### config.mk
export PLATFORM = asap7
export DESIGN_NAME = adc_sample_averager
export DESIGN_NICKNAME = d
export VERILOG_FILES = /design/src/rtl/ssc_pkg.sv /design/src/rtl/adc_cycle_counter.sv /design/src/rtl/adc_sample_averager.sv
export SDC_FILE = /design/constraint.sdc
export NUM_CORES = 1
export LEC_CHECK = 0
export BUFFER_PORTS_ARGS = -buffer_cell BUFx3_ASAP7_75t_R
export CAP_MARGIN = 25
export CORE_UTILIZATION = 35
export CORNER = WC
export DETAILED_ROUTE_END_ITERATION = 10
export PLACE_DENSITY = 0.51
export SYNTH_ARGS = -nofsm -noshare
export SYNTH_HDL_FRONTEND = slang
export SYNTH_SLANG_ARGS = --single-unit
### constraint.sdc
# times in ps, capacitances in fF
create_clock -name clk -period 560 [get_ports clk]
set_clock_uncertainty 15 [all_clocks]
set_input_delay 0 -clock clk [delete_from_list [all_inputs] [get_ports clk]]
set_output_delay 0 -clock clk [all_outputs]
set_load 2 [all_outputs]
### src/rtl/ssc_pkg.sv
// Shared FSM encoding, default parameter values and sizing helper for the ADC averager.
package ssc_pkg;

    typedef enum logic [2:0] {
        ST_IDLE  = 3'd0,
        ST_CONV  = 3'd1,
        ST_WAIT  = 3'd2,
        ST_ACCUM = 3'd3,
        ST_DONE  = 3'd4
    } adc_state_e;

    localparam int DEF_NB_DATA      = 12;
    localparam int DEF_LOG2_AVG     = 2;
    localparam int DEF_CONVST_WIDTH = 4;
    localparam int DEF_TIMEOUT_CYC  = 1024;

    // Width able to hold (max(a,b) - 1), the largest value ever loaded into the cycle counter.
    function automatic int cnt_width(input int a, input int b);
        int m;
        m = (a > b) ? a : b;
        return (m > 1) ? $clog2(m) : 1;
    endfunction

endpackage

### src/rtl/adc_cycle_counter.sv
// Loadable down-counter used for the convst pulse width and the WAIT timeout.
module adc_cycle_counter #(
    parameter int W = 4
) (
    input  logic         clk,
    input  logic         i_rst_n,
    input  logic         i_load,
    input  logic [W-1:0] i_load_val,
    input  logic         i_en,
    output logic         o_tc
);

    logic [W-1:0] cnt_q, cnt_d;

    always_comb begin
        cnt_d = cnt_q;
        if (i_load) begin
            cnt_d = i_load_val;
        end else if (i_en && (cnt_q != '0)) begin
            cnt_d = cnt_q - W'(1);
        end
    end

    always_ff @(posedge clk or negedge i_rst_n) begin
        if (!i_rst_n) begin
            cnt_q <= '0;
        end else begin
            cnt_q <= cnt_d;
        end
    end

    assign o_tc = (cnt_q == '0);

endmodule

### src/rtl/adc_sample_averager.sv
// Triggers 2^LOG2_AVG XADC conversions and returns their truncated mean.
// Optional WAIT watchdog enabled by defining ADC_TIMEOUT_EN.
module adc_sample_averager
    import ssc_pkg::*;
#(
    parameter int NB_DATA      = DEF_NB_DATA,
    parameter int LOG2_AVG     = DEF_LOG2_AVG,
    parameter int CONVST_WIDTH = DEF_CONVST_WIDTH,
    parameter int TIMEOUT_CYC  = DEF_TIMEOUT_CYC
) (
    input  logic               clk,
    input  logic               i_rst_n,
    input  logic               i_trigger,
    input  logic [NB_DATA-1:0] i_adc_val,
    input  logic               i_adc_eoc,
    output logic               o_adc_convst,
    output logic [NB_DATA-1:0] o_result,
    output logic               o_done,
    output logic               o_busy,
    output logic               o_timeout
);

    localparam int ACC_W  = NB_DATA + LOG2_AVG;
    localparam int SCNT_W = LOG2_AVG + 1;
    localparam int CNT_W  = cnt_width(CONVST_WIDTH, TIMEOUT_CYC);
    localparam logic [SCNT_W-1:0] N_SAMPLES = SCNT_W'(1 << LOG2_AVG);
    localparam logic [CNT_W-1:0]  CONV_LOAD = CNT_W'(CONVST_WIDTH - 1);

    adc_state_e         state_q, state_d;
    logic [ACC_W-1:0]   acc_q, acc_d;
    logic [SCNT_W-1:0]  scnt_q, scnt_d;
    logic [NB_DATA-1:0] result_q, result_d;
    logic               cnt_load, cnt_en, cnt_tc;
    logic [CNT_W-1:0]   cnt_load_val;
`ifdef ADC_TIMEOUT_EN
    localparam logic [CNT_W-1:0] TMO_LOAD = CNT_W'(TIMEOUT_CYC - 1);
    logic               timeout_q, timeout_d;
`endif

    adc_cycle_counter #(.W(CNT_W)) u_cycle_counter (
        .clk        (clk),
        .i_rst_n    (i_rst_n),
        .i_load     (cnt_load),
        .i_load_val (cnt_load_val),
        .i_en       (cnt_en),
        .o_tc       (cnt_tc)
    );

    always_comb begin
        state_d      = state_q;
        acc_d        = acc_q;
        scnt_d       = scnt_q;
        result_d     = result_q;
        cnt_load     = 1'b0;
        cnt_en       = 1'b0;
        cnt_load_val = CONV_LOAD;
`ifdef ADC_TIMEOUT_EN
        timeout_d    = timeout_q;
`endif
        unique case (state_q)
            ST_IDLE: begin
                if (i_trigger) begin
                    state_d  = ST_CONV;
                    acc_d    = '0;
                    scnt_d   = '0;
                    cnt_load = 1'b1;
`ifdef ADC_TIMEOUT_EN
                    timeout_d = 1'b0;
`endif
                end
            end
            ST_CONV: begin
                if (cnt_tc) begin
                    state_d = ST_WAIT;
`ifdef ADC_TIMEOUT_EN
                    cnt_load     = 1'b1;
                    cnt_load_val = TMO_LOAD;
`endif
                end else begin
                    cnt_en = 1'b1;
                end
            end
            ST_WAIT: begin
                if (i_adc_eoc) begin
                    state_d = ST_ACCUM;
                    acc_d   = acc_q + ACC_W'(i_adc_val);
                end
`ifdef ADC_TIMEOUT_EN
                // A timed-out request still completes, but leaves the old result in place.
                else if (cnt_tc) begin
                    state_d   = ST_DONE;
                    timeout_d = 1'b1;
                end else begin
                    cnt_en = 1'b1;
                end
`endif
            end
            ST_ACCUM: begin
                scnt_d = scnt_q + SCNT_W'(1);
                if (scnt_d == N_SAMPLES) begin
                    state_d  = ST_DONE;
                    result_d = NB_DATA'(acc_q >> LOG2_AVG);
                end else begin
                    state_d  = ST_CONV;
                    cnt_load = 1'b1;
                end
            end
            ST_DONE: state_d = ST_IDLE;
            default: state_d = ST_IDLE;
        endcase
    end

    always_ff @(posedge clk or negedge i_rst_n) begin
        if (!i_rst_n) begin
            state_q  <= ST_IDLE;
            acc_q    <= '0;
            scnt_q   <= '0;
            result_q <= '0;
        end else begin
            state_q  <= state_d;
            acc_q    <= acc_d;
            scnt_q   <= scnt_d;
            result_q <= result_d;
        end
    end

`ifdef ADC_TIMEOUT_EN
    always_ff @(posedge clk or negedge i_rst_n) begin
        if (!i_rst_n) begin
            timeout_q <= 1'b0;
        end else begin
            timeout_q <= timeout_d;
        end
    end
    assign o_timeout = timeout_q;
`else
    assign o_timeout = 1'b0;
`endif

    assign o_adc_convst = (state_q == ST_CONV);
    assign o_done       = (state_q == ST_DONE);
    assign o_busy       = (state_q != ST_IDLE);
    assign o_result     = result_q;

endmodule
# Word level (Yosys, flattened, before mapping)

Index checks and enable logic that the tools add are counted.

Output and inout bits: 16
Register bits after elaboration: 42
Bits of input ports: 16

$add $sub $neg: 3
Muxes and demuxes: 17
Equality and inequality tests: 8
Reduce and logical (&&, ||, !) cells: 12

Operators by type and width:

| kind                  | count |
|---|---|
| $mux 14               | 2 |
| $pmux 14 s2           | 1 |
| $mux 10               | 2 |
| $mux 3                | 5 |
| $add 14x12->14        | 1 |
| $pmux 3 s4            | 1 |
| $logic_not 10->1      | 1 |
| $reduce_bool 10->1    | 1 |
| $sub 10x1->10 const B | 1 |
| $eq 3x2->1 const B    | 2 |
| $eq 3x3->1 const B    | 2 |
| $pmux 3 s2            | 1 |
| $reduce_and 3->1      | 2 |
| $reduce_bool 2->1     | 3 |
| $mux 1                | 4 |
| $ne 2x2->1 const B    | 2 |
| $reduce_and 2->1      | 2 |
| $add 3x1->3 const B   | 1 |
| $eq 3x1->1 const B    | 1 |
| $logic_not 3->1       | 1 |
| $reduce_bool 3->1     | 1 |
| $ne 2x1->1 const B    | 1 |
| $pmux 1 s2            | 1 |
| $logic_and 1x1->1     | 1 |

# Longest topological paths before layout

Gate-level depths: netlist of run 1.

Depth after elaboration: 6
Mapped depth: 10
Gate-level depth less buffers: 10

# Hierarchy

From an unflattened synthesis of run 1, not the netlist that was laid out.

Cells, all modules: 330
Area, all modules: 44.790 um^2

Modules (own cells, without submodules):

| module              | instances | cells an instance | area each (um^2) | sequential area each (um^2) |
|---|---|---|---|---|
| adc_sample_averager | 1         | 256               | 34.234           | 12.131 |
| adc_cycle_counter   | 1         | 74                | 10.556           | 3.791 |

# Least setup slack after synthesis of run 1

Ideal clock, no wire load.

Kind: flip-flop to flip-flop
Start: reg acc_q[0]
End: reg acc_q[10]
Stages on the path, launching flop included: 11
Period minus slack after synthesis: 498.1 ps
Arrival time: 445.0 ps
Slack: 61.9 ps
Library setup time: 38.1 ps
Cells stage by stage: DFFASRHQNx1 -> INVx1 -> AND2x2 -> FAx1 -> MAJx2 -> OAI21x1 -> AOI21x1 -> OA21x2 -> XNOR2x1 -> OA211x2 -> AOI21x1

Word-level cells in the longest chain between the ends: 3

RTL lines:

| what                     | RTL line                   | source |
|---|---|---|
| start: declaration       | adc_sample_averager.sv:30  | `logic [ACC_W-1:0] acc_q, acc_d;` |
| start signal: assignment | adc_sample_averager.sv:116 | `acc_q <= '0;` |
| start signal: assignment | adc_sample_averager.sv:121 | `acc_q <= acc_d;` |
| $add 14x12->14           | adc_sample_averager.sv:86  | `acc_d = acc_q + ACC_W'(i_adc_val);` |
| $mux 14                  | adc_sample_averager.sv:84  | `if (i_adc_eoc) begin` |
| $pmux 14 s2              | adc_sample_averager.sv:60  | `unique case (state_q)` |

Every way passes these cells. The select of a mux whose other input is x is not followed.
A chain may end at the register's enable or synchronous reset.

# Worst setup path after layout of run 1

Start: reg acc_q[2]
End: reg acc_q[11]

Same word-level chain as after synthesis.

==> summary.txt, run 1 <==
Synth
  • Synth Cell Area: 40.6 µm²
  • #FFs+latches synth: 42
  • Asr flop ratio synth: 100%
  • Top FF cell, synth: DFFASRHQNx1
  • Yosys cell types: 37
  • Seq/Total Area, Yosys: 39.2%
  • Synthesized instance count: 301
  • Synthesis Warnings: 1
  • Mean area per synthesized cell: 0.135 µm²

Die
  • Die ar.: 163 µm²
  • Die W: 12.8 µm
  • Core area: 113 µm²
  • Starting Density: 35.9%
  • Chip height: 12.8 µm
  • Io pins: 32
  • Cell row count: 39

CTS
  • Clk buf depth: 2
  • Clock buffer count from CTS: 5
  • CTS tree: done
  • Clock-pin slew on the worst setup and hold paths: 36 ps
  • Clock Latency Late Sink: 82 ps
  • TritonCTS sink count: 42
  • Post-CTS Hold Buffers: 36
  • CTS root buf: BUFx4
  • H-tree depth: 2
  • Setup repair bufs after CTS: 0

Drt
  • M4 wire len: 41 µm
  • WL M2: 362 µm
  • DRC Markers: 0
  • Routed Antenna Nets: 0
  • Max Used Layer: M5
  • DRT Pass-1 Iters: 3
  • Initial DRC count: 38
  • Routed WL per cell: 1.60 µm
  • Routed via count: 2898
  • Drt total wl: 779 µm
  • Vias/cell: 5.94
  • DR WL M3: 354 µm

Worst setup path
  • CP Capture Type: flop
  • CP delay by family, top: compound AO/OA/AOI/OAI gates
  • Crit-path max cell delay: 129 ps
  • CP Class: reg2reg
  • Critical Path RT: 598 ps
  • Critical path, cell by cell: OA211x2 -> OR4x1 -> AO21x2 -> AO21x1 -> NAND2x1 -> XNOR2x2 -> BUFx2 -> OAI21x1
  • Critical path arrival: 565 ps
  • Setup crit start kind: flop
  • Buf/Inv on CP: 1
  • Worst-path maximum fanout: 7
  • Slowest cell on crit path: DFFASRHQNx1

Final layout
  • Commonest cells after routing, fill and taps aside: INVx1 (43), DFFASRHQNx1 (42), TIEHIx1 (42)
  • Syn-to-layout area delta: 24.4%
  • Fraction of layout cells with a size suffix above 1: 40.0%
  • N_diodes: 0
  • Net count, final: 427
  • Commonest non-fill, non-tap cell in the layout: INVx1

Power and ir drop
  • Worst vdd ir: 2.59 mV
  • Pwr/cell area: 6220 nW/µm²
  • Design Power: 0.000314 W
  • Static leakage: 565 nW

Timing
  • Max Slew Vio Count: 0
  • Crit path time final: 527 ps
  • Post-route clock period utilization: 94.1%
  • Fmax: 1900 MHz
  • Final Hold Fails: 0
  • RSZ-0062 raised after global routing: no
  • TNS Setup: 0 ps
  • Final setup vio count: 0
  • Slew @ Worst Pin: 159 ps
  • Relative slew slack: 50.4%

Placed design
  • Detailed placement HPWL: 576 µm
  • Routability cong.: 0.527
  • Port Buffer Count: 30

Global route
  • Total Routing Usage GR: 6.05%
  • Vias in the first global route: 2700
  • First-pass GRT wire length: 1.28 mm
  • Overflow after GRT: 0
  • Largest net degree at the start of global routing: 43

Outcome
  • Outcome: completed

Hold path
  • Worst min-delay path category: in2reg

Job
  • Max_cap viols: 0
## state kept, by name (all words and copies together) (netlist names)
register / flops
acc_q: 14
o_result: 12
u_cycle_counter.cnt_q: 10
scnt_q: 3
state_q: 3
## cell families (layout without fill, tap and decap cells)
| family | after synthesis | in the layout | share of synthesized area [%] |
|---|---|---|---|
| XOR/XNOR | 22 | 22 | 8.82 |
| other | 2 | 43 | 0.215 |
| adder cells (fa/ha/maj) | 9 | 9 | 3.08 |
| AND/OR/NAND/NOR | 102 | 102 | 23.2 |
| buffers and inverters | 55 | 123 | 6.78 |
| flip-flops | 42 | 42 | 39.2 |
| AO/OA/AOI/OAI | 69 | 69 | 18.8 |
## synthesized netlist by cell type (all sizes together), types with 2 or more instances
master,number,area share (%)
DFFASRHQN,42,39
AND4,6,1.6
OR2,3,0.65
BUF,10,1.9
INV,45,4.9
NAND3,3,1.2
OR3,6,1.3
OA211,6,1.7
AO32,2,0.57
NOR2,12,2.6
OAI21,10,2.9
AOI21,10,2.9
AND3,16,3.5
MAJ,8,2.6
OA21,21,5.3
NAND2,32,6.9
AND2,20,4.4
AO22,3,0.97
OR4,4,1.0
AO21,12,2.6
XNOR2,21,8.4
## power breakdown
group	total (W)	internal (W)	switching [W]
Sequential	0.000100	0.0000799	0.0000203
Combinational	0.000167	0.0000879	0.0000785
Clock	0.0000471	0.0000243	0.0000228
## worst paths after layout
path / startpoint / end / slack, ps / cells past startpoint
max reg2reg: acc_q[2]$_DFFE_PN0P_ / acc_q[11]$_DFFE_PN0P_ / 33 / 8
max in group asynchronous: i_rst_n / o_result[1]$_DFFE_PN0P_ / 469 / 6
min in group asynchronous: i_rst_n / acc_q[8]$_DFFE_PN0P_ / 14 / 6
min: i_adc_val[2] / acc_q[2]$_DFFE_PN0P_ / 4 / 5
max: acc_q[2]$_DFFE_PN0P_ / acc_q[11]$_DFFE_PN0P_ / 33 / 8
min reg2reg: acc_q[7]$_DFFE_PN0P_ / acc_q[7]$_DFFE_PN0P_ / 79 / 1
## per-stage QoR
step	worst slack (ps)	instances	utilization, %	hold WS [ps]	area [µm²]
detailed placement	44.1	445	41.5	31.6	46.9
global placement	47.7	445	41.5	31.4	46.9
CTS	33.3	488	44.7	1.52	50.6
global route	17.4	488	44.7	2.28	50.6
finish	33.3	488	44.7	3.93	50.6
floorplan	61.9	342	-	-43.2	42.4
## worst min-delay path, delay by kind of cell
family	cells	cell delay, ps
buffers and inverters	1	20
and+or+nand+nor	1	12
xor gates and xnor gates	1	34
AOI/OAI and AO/OA	2	60
## layer usage
metal	GRT usage, %	vias to the layer above
M1	-	1154
M2	15.2	1634
M3	11.3	89
M4	1.70	21
M5	1.56	0
M6	0	0
M7	0	-
## layout make-up
class / count / area (µm²)
Tap cell: 78 / 2.27
Inverter: 45 / 2.00
Timing Repair Buffer: 71 / 5.69
Clock buffer: 7 / 0.919
Multi-Input combinational cell: 202 / 21.9
Tie cell: 43 / 1.88
Sequential cell: 42 / 15.9
Fill cell: 645 / 62.6
(Power assumes the default switching activity.)
==> run 2, diff against run 1 <==
--- a/config.mk
+++ b/config.mk
@@ -5,6 +5,7 @@
 export SDC_FILE = /design/constraint.sdc
 export NUM_CORES = 1
 export LEC_CHECK = 0
+export ABC_AREA = 1
 export BUFFER_PORTS_ARGS = -buffer_cell BUFx3_ASAP7_75t_R
 export CAP_MARGIN = 25
 export CORE_UTILIZATION = 35
@@ -13,4 +14,6 @@
 export PLACE_DENSITY = 0.51
 export SYNTH_ARGS = -nofsm -noshare
 export SYNTH_HDL_FRONTEND = slang
+export SYNTH_HIERARCHICAL = 1
+export SYNTH_MINIMUM_KEEP_SIZE = 0
 export SYNTH_SLANG_ARGS = --single-unit
==> summary.txt, run 2 <==
Global route
  • Total Routing Usage GR: 6.05% (about the same)
  • Largest net degree at the start of global routing: 43 (unchanged)
  • First-pass GRT wire length: 1.41 mm (+10%)
  • Overflow after GRT: 0 (unchanged)
  • Vias in the first global route: 3087 (+14%)

Synth
  • Top FF cell, synth: DFFASRHQNx1
  • Largest family of logic cells by synthesized area: simple AND/OR/NAND/NOR gates
  • Asr flop ratio synth: 100% (unchanged)
  • Synthesized instance count: 371 (+23%)
  • Synthesis Warnings: 33 (+32)
  • Synth Cell Area: 47.0 µm² (+16%)
  • Area contributors post-synth: DFFASRHQNx1 (34%), NAND2x1 (8.2%), OAI21x1 (7.4%), NOR2x1 (7.3%), INVx1 (6.8%)
  • Post-synthesis compound-gate area fraction: 21.0% (+2.2 points)
  • #FFs+latches synth: 42 (unchanged)
  • Area share of fa/ha/maj cells after synthesis: 0.713% (-2.4 points)
  • Synth cell count leaders: INVx1 (73), NAND2x1 (44), DFFASRHQNx1 (42), NOR2x1 (39), OAI21x1 (30)
  • XOR/XNOR share of the synthesized area: 7.29% (-1.5 points)
  • Synth area leader: DFFASRHQNx1
  • Seq/Total Area, Yosys: 33.9% (-5.3 points)
  • Post-synth top area share: 33.9% (-5.3 points)
  • Mean area per synthesized cell: 0.127 µm² (-6.2%)
  • Most frequent cell after synthesis: INVx1
  • Simple-gate portion of the synthesized area: 27.6% (+4.4 points)
  • Yosys cell types: 37 (unchanged)

Worst setup path
  • Critical path arrival: 527 ps (-38 ps)
  • Crit-path most repeated cell: NAND2x2
  • Setup crit start kind: flop
  • Slowest cell on crit path: DFFASRHQNx1
  • CP Capture Type: flop
  • CP Class: reg2reg
  • Crit-path max cell delay: 122 ps (-7 ps)
  • Critical Path RT: 596 ps (-2 ps)
  • Critical path, cell by cell: NAND2x2 -> INVx2 -> NAND2x2 -> NOR2x1 -> AO21x1 -> AOI21x1 -> BUFx3 -> NAND2x1 -> OAI21x1
  • Worst-path maximum fanout: 16 (+9)

Drt
  • Vias/cell: 5.51 (-7.1%)
  • Routed WL per cell: 1.47 µm (-8.1%)
  • Drt total wl: 833 µm (+6.9%)
  • Routed via count: 3132 (+8.1%)
  • DRC Markers: 0 (unchanged)
  • Initial DRC count: 79 (+110%)
  • DRT Pass-1 Iters: 2 (-1)
  • Routed Antenna Nets: 0 (unchanged)

Final layout
  • N_diodes: 0 (unchanged)
  • Largest register by flop count: acc_q
  • Commonest cells after routing, fill and taps aside: INVx1 (73), NAND2x1 (44), TIEHIx1 (44)
  • Net count, final: 500 (+17%)
  • Commonest non-fill, non-tap cell in the layout: INVx1
  • Utilization after layout: 43.4% (-1.3 points)
  • Post-Layout Inst Area: 56.9 µm² (+13%)
  • Final non-filler cell total: 568 (+16%)
  • Syn-to-layout area delta: 21.0%
  • Fraction of layout cells with a size suffix above 1: 29.5% (-10 points)
  • Max FFs per register: 14 (unchanged)

Timing
  • Crit path time final: 490 ps (-36.4 ps)
  • Max Slew Vio Count: 0 (unchanged)
  • WHS: 1.00 ps (-2.93 ps)
  • Fmax: 2040 MHz (+7.4%)
  • RSZ-0062 raised after global routing: no
  • Relative slew slack: 58.5% (+8.1 points)
  • Final setup vio count: 0 (unchanged)
  • Post-route clock period utilization: 87.6% (-6.5 points)
  • Slew @ Worst Pin: 133 ps (-25.8 ps)
  • Final Hold Fails: 0 (unchanged)
  • TNS Setup: 0 ps (unchanged)

Outcome
  • Outcome: completed

Power and ir drop
  • Static leakage: 573 nW (+1.4%)
  • Pwr/cell area: 9110 nW/µm² (+47%)
  • Worst vdd ir: 2.99 mV (+16%)

Die
  • Die ar.: 185 µm² (+13%)
  • Io pins: 32 (unchanged)
  • Starting Density: 35.9% (-0.042 points)
  • Core area: 131 µm² (+16%)
  • Die W: 13.6 µm (+6.4%)
  • Chip height: 13.6 µm (+6.4%)
  • Cell row count: 42 (+7.7%)

Placed design
  • Port Buffer Count: 30 (unchanged)
  • Dpl cell area: 53.9 µm² (+15%)
  • Placed insts: 533 (+20%)
  • Detailed placement HPWL: 645 µm (+12%)
  • Routability cong.: 0.506 (-4.0%)

CTS
  • Clock Latency Late Sink: 86 ps (+4 ps)
  • H-tree depth: 2 (unchanged)
  • Clk buf depth: 2 (unchanged)
  • CTS tree: done
  • Clock buffer count from CTS: 5 (unchanged)
  • CTS root buf: BUFx4
  • Clock-pin slew on the worst setup and hold paths: 42 ps (+6 ps)
  • TritonCTS sink count: 42 (unchanged)

Job
  • Max_cap viols: 0 (unchanged)

Hold path
  • Worst min-delay path category: in2reg
-- run 2: changes by cell type in the layout (fill, tap and decap cells not counted), sizes merged, moves of 10 or more --
cell   before  now
XOR2        1   11
XNOR2      21   10
AO21       12   22
NAND2      32   53
OAI21      10   30
NOR2       12   43
INV        45   79
AND3       16    5
-- run 2: metal layers --
metal	track usage [%]	wire length, µm	part of all wire, %	up-vias
M1	-	-	-	1296
M4	1.56	42	5.0	27
M2	13.5	349	42	1717
M3	12.2	411	49	92
M7	0	0	0	-
M5	2.27	29	3.5	0
M6	0	0	0	0
-- run 2: final cells by class --
class,count,area (µm²)
clock buffer,7,0.889
multi-input combinational,240,26.6
sequential,42,15.9
fill,694,74.2
inverter,78,3.50
clock inverter,1,0.0875
tie,53,2.32
tap,84,2.45
timing repair buffer,63,5.12
-- run 2: cell families (layout without fill, tap and decap cells) --
| group | Yosys count | count (layout) |
|---|---|---|
| AND/OR/NAND/NOR | 127 | 127 |
| flip-flops | 42 | 42 |
| other | 3 | 53 |
| buffers and inverters | 86 | 149 |
| AO/OA/AOI/OAI | 90 | 90 |
| adder cells (fa/ha/maj) | 2 | 2 |
| XOR/XNOR | 21 | 21 |
-- run 2: critical path, delay by kind of cell (launching register included) --
kind	cells	cell delay (ps)
buffers and inverters	2	96
AOI/OAI and AO/OA	3	109
and+or+nand+nor	4	107
DFF	1	122
-- run 2: final timing paths --
| kind | start | end | slack (ps) | cells past startpoint |
|---|---|---|---|---|
| max in group asynchronous | i_rst_n | acc_q[8]$_DFFE_PN0P_ | 466 | 6 |
| min in group asynchronous | i_rst_n | o_result[11]$_DFFE_PN0P_ | 6 | 6 |
| min reg2reg | acc_q[7]$_DFFE_PN0P_ | acc_q[7]$_DFFE_PN0P_ | 81 | 1 |
| min | i_trigger | acc_q[13]$_DFFE_PN0P_ | 1 | 7 |
| max | state_q[2]$_DFFE_PN0P_ | u_cycle_counter/cnt_q[0]$_DFFE_PN0P_ | 70 | 9 |
| max reg2reg | state_q[2]$_DFFE_PN0P_ | u_cycle_counter/cnt_q[0]$_DFFE_PN0P_ | 70 | 9 |
-- run 2: timing repair --
item	CTS	global route
hold buffers	27	0
endpoints found under the hold margin	58	0
setup buffers	0	0
-- run 2: power breakdown --
group	internal [W]	switching [W]	total, W
sequential	0.000107	0.0000335	0.000140
clock	0.0000239	0.0000250	0.0000489
combinational	0.000149	0.000180	0.000329
total	0.000280	0.000238	0.000518
-- run 2: per-stage QoR --
stage / setup WS (ps) / total power [W]
final: 69.7 / 0.000518
after global routing: 43.3 / 0.000545
after CTS: 66.8 / 0.000524
after detailed placement: 75.7 / 0.000468
after global placement: 85.7 / 0.000466
after floorplan: 32.7 / 0.000425
==> run 3, diff against run 2 <==
--- a/config.mk
+++ b/config.mk
@@ -8,10 +8,12 @@
 export ABC_AREA = 1
 export BUFFER_PORTS_ARGS = -buffer_cell BUFx3_ASAP7_75t_R
 export CAP_MARGIN = 25
-export CORE_UTILIZATION = 35
+export CELL_PAD_IN_SITES_DETAIL_PLACEMENT = 1
+export CELL_PAD_IN_SITES_GLOBAL_PLACEMENT = 1
+export CORE_UTILIZATION = 30
 export CORNER = WC
 export DETAILED_ROUTE_END_ITERATION = 10
-export PLACE_DENSITY = 0.51
+export PLACE_DENSITY = 0.54
 export SYNTH_ARGS = -nofsm -noshare
 export SYNTH_HDL_FRONTEND = slang
 export SYNTH_HIERARCHICAL = 1
==> summary.txt, run 3 (same netlist as run 2, synthesis figures left out) <==
Final layout
  • Fraction of layout cells with a size suffix above 1: 29.8% (+0.29 points)
  • Post-Layout Inst Area: 57.1 µm² (+0.41%)
  • Net count, final: 502 (+0.40%)
  • Commonest cells after routing, fill and taps aside: INVx1 (73), NAND2x1 (44), TIEHIx1 (44)
  • Syn-to-layout area delta: 21.5%
  • FF+latch area: 15.9 µm² (unchanged)
  • Largest register by flop count: acc_q
  • Fillers: 978 (+41%)
  • Multi-input logic area: 26.6 µm² (unchanged)
  • Final non-filler cell total: 578 (+1.8%)
  • Max FFs per register: 14 (unchanged)
  • Commonest non-fill, non-tap cell in the layout: INVx1
  • N_diodes: 0 (unchanged)

Global route
  • Overflow after GRT: 0 (unchanged)
  • Vias in the first global route: 3274 (+6.1%)
  • Largest net degree at the start of global routing: 43 (unchanged)
  • First-pass GRT wire length: 1.52 mm (+8.3%)
  • Total Routing Usage GR: 5.65% (-0.40 points)

Die
  • Starting Density: 30.3% (-5.5 points)
  • Cell row count: 46 (+9.5%)
  • Die ar.: 211 µm² (+14%)
  • Chip height: 14.5 µm (+6.8%)
  • Core area: 155 µm² (+18%)
  • Die W: 14.5 µm (+6.8%)
  • Io pins: 32 (unchanged)

Timing
  • Relative slew slack: 62.3% (+3.9 points)
  • Crit path time final: 495 ps (+5.16 ps)
  • Final Hold Fails: 0 (unchanged)
  • Slew @ Worst Pin: 121 ps (-12.4 ps)
  • Fmax: 2020 MHz (-1.0%)
  • Post-route clock period utilization: 88.5% (+0.92 points)
  • TNS Setup: 0 ps (unchanged)
  • Final setup vio count: 0 (unchanged)
  • Max Slew Vio Count: 0 (unchanged)
  • RSZ-0062 raised after global routing: no

Placed design
  • Port Buffer Count: 30 (unchanged)
  • Routability cong.: 0.520 (+2.7%)
  • Dpl cell area: 54.1 µm² (+0.43%)
  • Detailed placement HPWL: 709 µm (+9.9%)
  • Placed insts: 541 (+1.5%)

Drt
  • Drt total wl: 898 µm (+7.8%)
  • Routed WL per cell: 1.55 µm (+5.9%)
  • Routed via count: 3185 (+1.7%)
  • DRT Pass-1 Iters: 2 (unchanged)
  • DRC Markers: 0 (unchanged)
  • Vias/cell: 5.51 (about the same)
  • Initial DRC count: 67 (-15%)
  • Routed Antenna Nets: 0 (unchanged)

CTS
  • Clock buffer count from CTS: 5 (unchanged)
  • Clock Latency Late Sink: 86 ps (about the same)
  • Clk buf depth: 2 (unchanged)
  • TritonCTS sink count: 42 (unchanged)
  • CTS root buf: BUFx4
  • H-tree depth: 2 (unchanged)
  • Setup repair bufs after CTS: 0 (unchanged)
  • Clock-pin slew on the worst setup and hold paths: 43 ps (about the same)
  • CTS tree: done

Outcome
  • Outcome: completed

Worst setup path
  • Crit-path most repeated cell: NAND2x2
  • Crit-path max cell delay: 123 ps (about the same)
  • CP Capture Type: flop
  • Worst-path maximum fanout: 16 (unchanged)
  • Critical path arrival: 532 ps (+5 ps)
  • Critical path, cell by cell: NAND2x2 -> INVx2 -> NAND2x2 -> NOR2x1 -> AO21x1 -> AOI21x1 -> BUFx3 -> NAND2x1 -> OAI21x1
  • Critical Path RT: 596 ps (about the same)
  • Setup crit start kind: flop
  • CP Class: reg2reg
  • Slowest cell on crit path: DFFASRHQNx1

Power and ir drop
  • Pwr/cell area: 9050 nW/µm² (-0.66%)
  • Static leakage: 573 nW (about the same)
  • Worst vdd ir: 2.40 mV (-20%)

Job
  • Max_cap viols: 0 (unchanged)

Hold path
  • Worst min-delay path category: in2reg
[run 3: what timing repair did]
item,in CTS,in global routing
hold endpoints to repair,59,1
hold buffers,28,1
endpoints found under the setup margin,0,0
[run 3: report_power, final]
part           switching (W)   total, W  internal, W
Clock              0.0000249  0.0000435    0.0000185
Sequential         0.0000343   0.000141     0.000107
Combinational       0.000182   0.000332     0.000150
[run 3: worst paths after layout]
| kind | startpoint | end | slack, ps | depth (start not counted) |
|---|---|---|---|---|
| worst min-delay path | i_adc_val[10] | acc_q[10]$_DFFE_PN0P_ | 3 | 5 |
| min in group asynchronous | i_rst_n | o_result[6]$_DFFE_PN0P_ | 14 | 6 |
| worst min register to register | acc_q[7]$_DFFE_PN0P_ | acc_q[7]$_DFFE_PN0P_ | 88 | 1 |
| max in group asynchronous | i_rst_n | acc_q[4]$_DFFE_PN0P_ | 471 | 6 |
| worst max-delay path | state_q[2]$_DFFE_PN0P_ | u_cycle_counter/cnt_q[1]$_DFFE_PN0P_ | 65 | 9 |
| worst max register to register | state_q[2]$_DFFE_PN0P_ | u_cycle_counter/cnt_q[1]$_DFFE_PN0P_ | 65 | 9 |
[run 3: worst max-delay path: cells and delay by family, from the launching register on]
| kind | cells | cell delay, ps |
|---|---|---|
| flip-flops | 1 | 123 |
| AO/OA/AOI/OAI | 3 | 111 |
| AND/OR/NAND/NOR | 4 | 106 |
| buffers and inverters | 2 | 96 |
[run 3: area by class of cell]
type | instances | share of cell area (%)
tap | 92 | 4.70
clock inverter | 2 | 0.255
clock buffer | 6 | 1.20
tie | 53 | 4.06
inverter | 78 | 6.13
sequential | 42 | 27.9
multi-input combinational | 240 | 46.6
timing repair buffer | 65 | 9.21
[run 3: through the flow]
step | hold slack, ps | worst slack, ps | utilization (%) | total power (W)
finish | 3.14 | 64.5 | 36.9 | 0.000517
global route | 1.29 | 36.1 | 36.9 | 0.000545
CTS | 0.0368 | 63.6 | 36.8 | 0.000524
detailed placement | 33.6 | 72.7 | 34.9 | 0.000471
global placement | 34.4 | 82.9 | 34.9 | 0.000469
floorplan | -43.2 | 32.7 | - | 0.000425
[run 3: layer usage]
layer / wire (µm) / up-vias / GRT usage (%)
M1: - / 1298 / -
M2: 377 / 1799 / 12.1
M3: 464 / 61 / 12.0
M4: 33 / 27 / 1.79
M5: 22 / 0 / 1.42
M6: 0 / 0 / 0
M7: 0 / - / 0
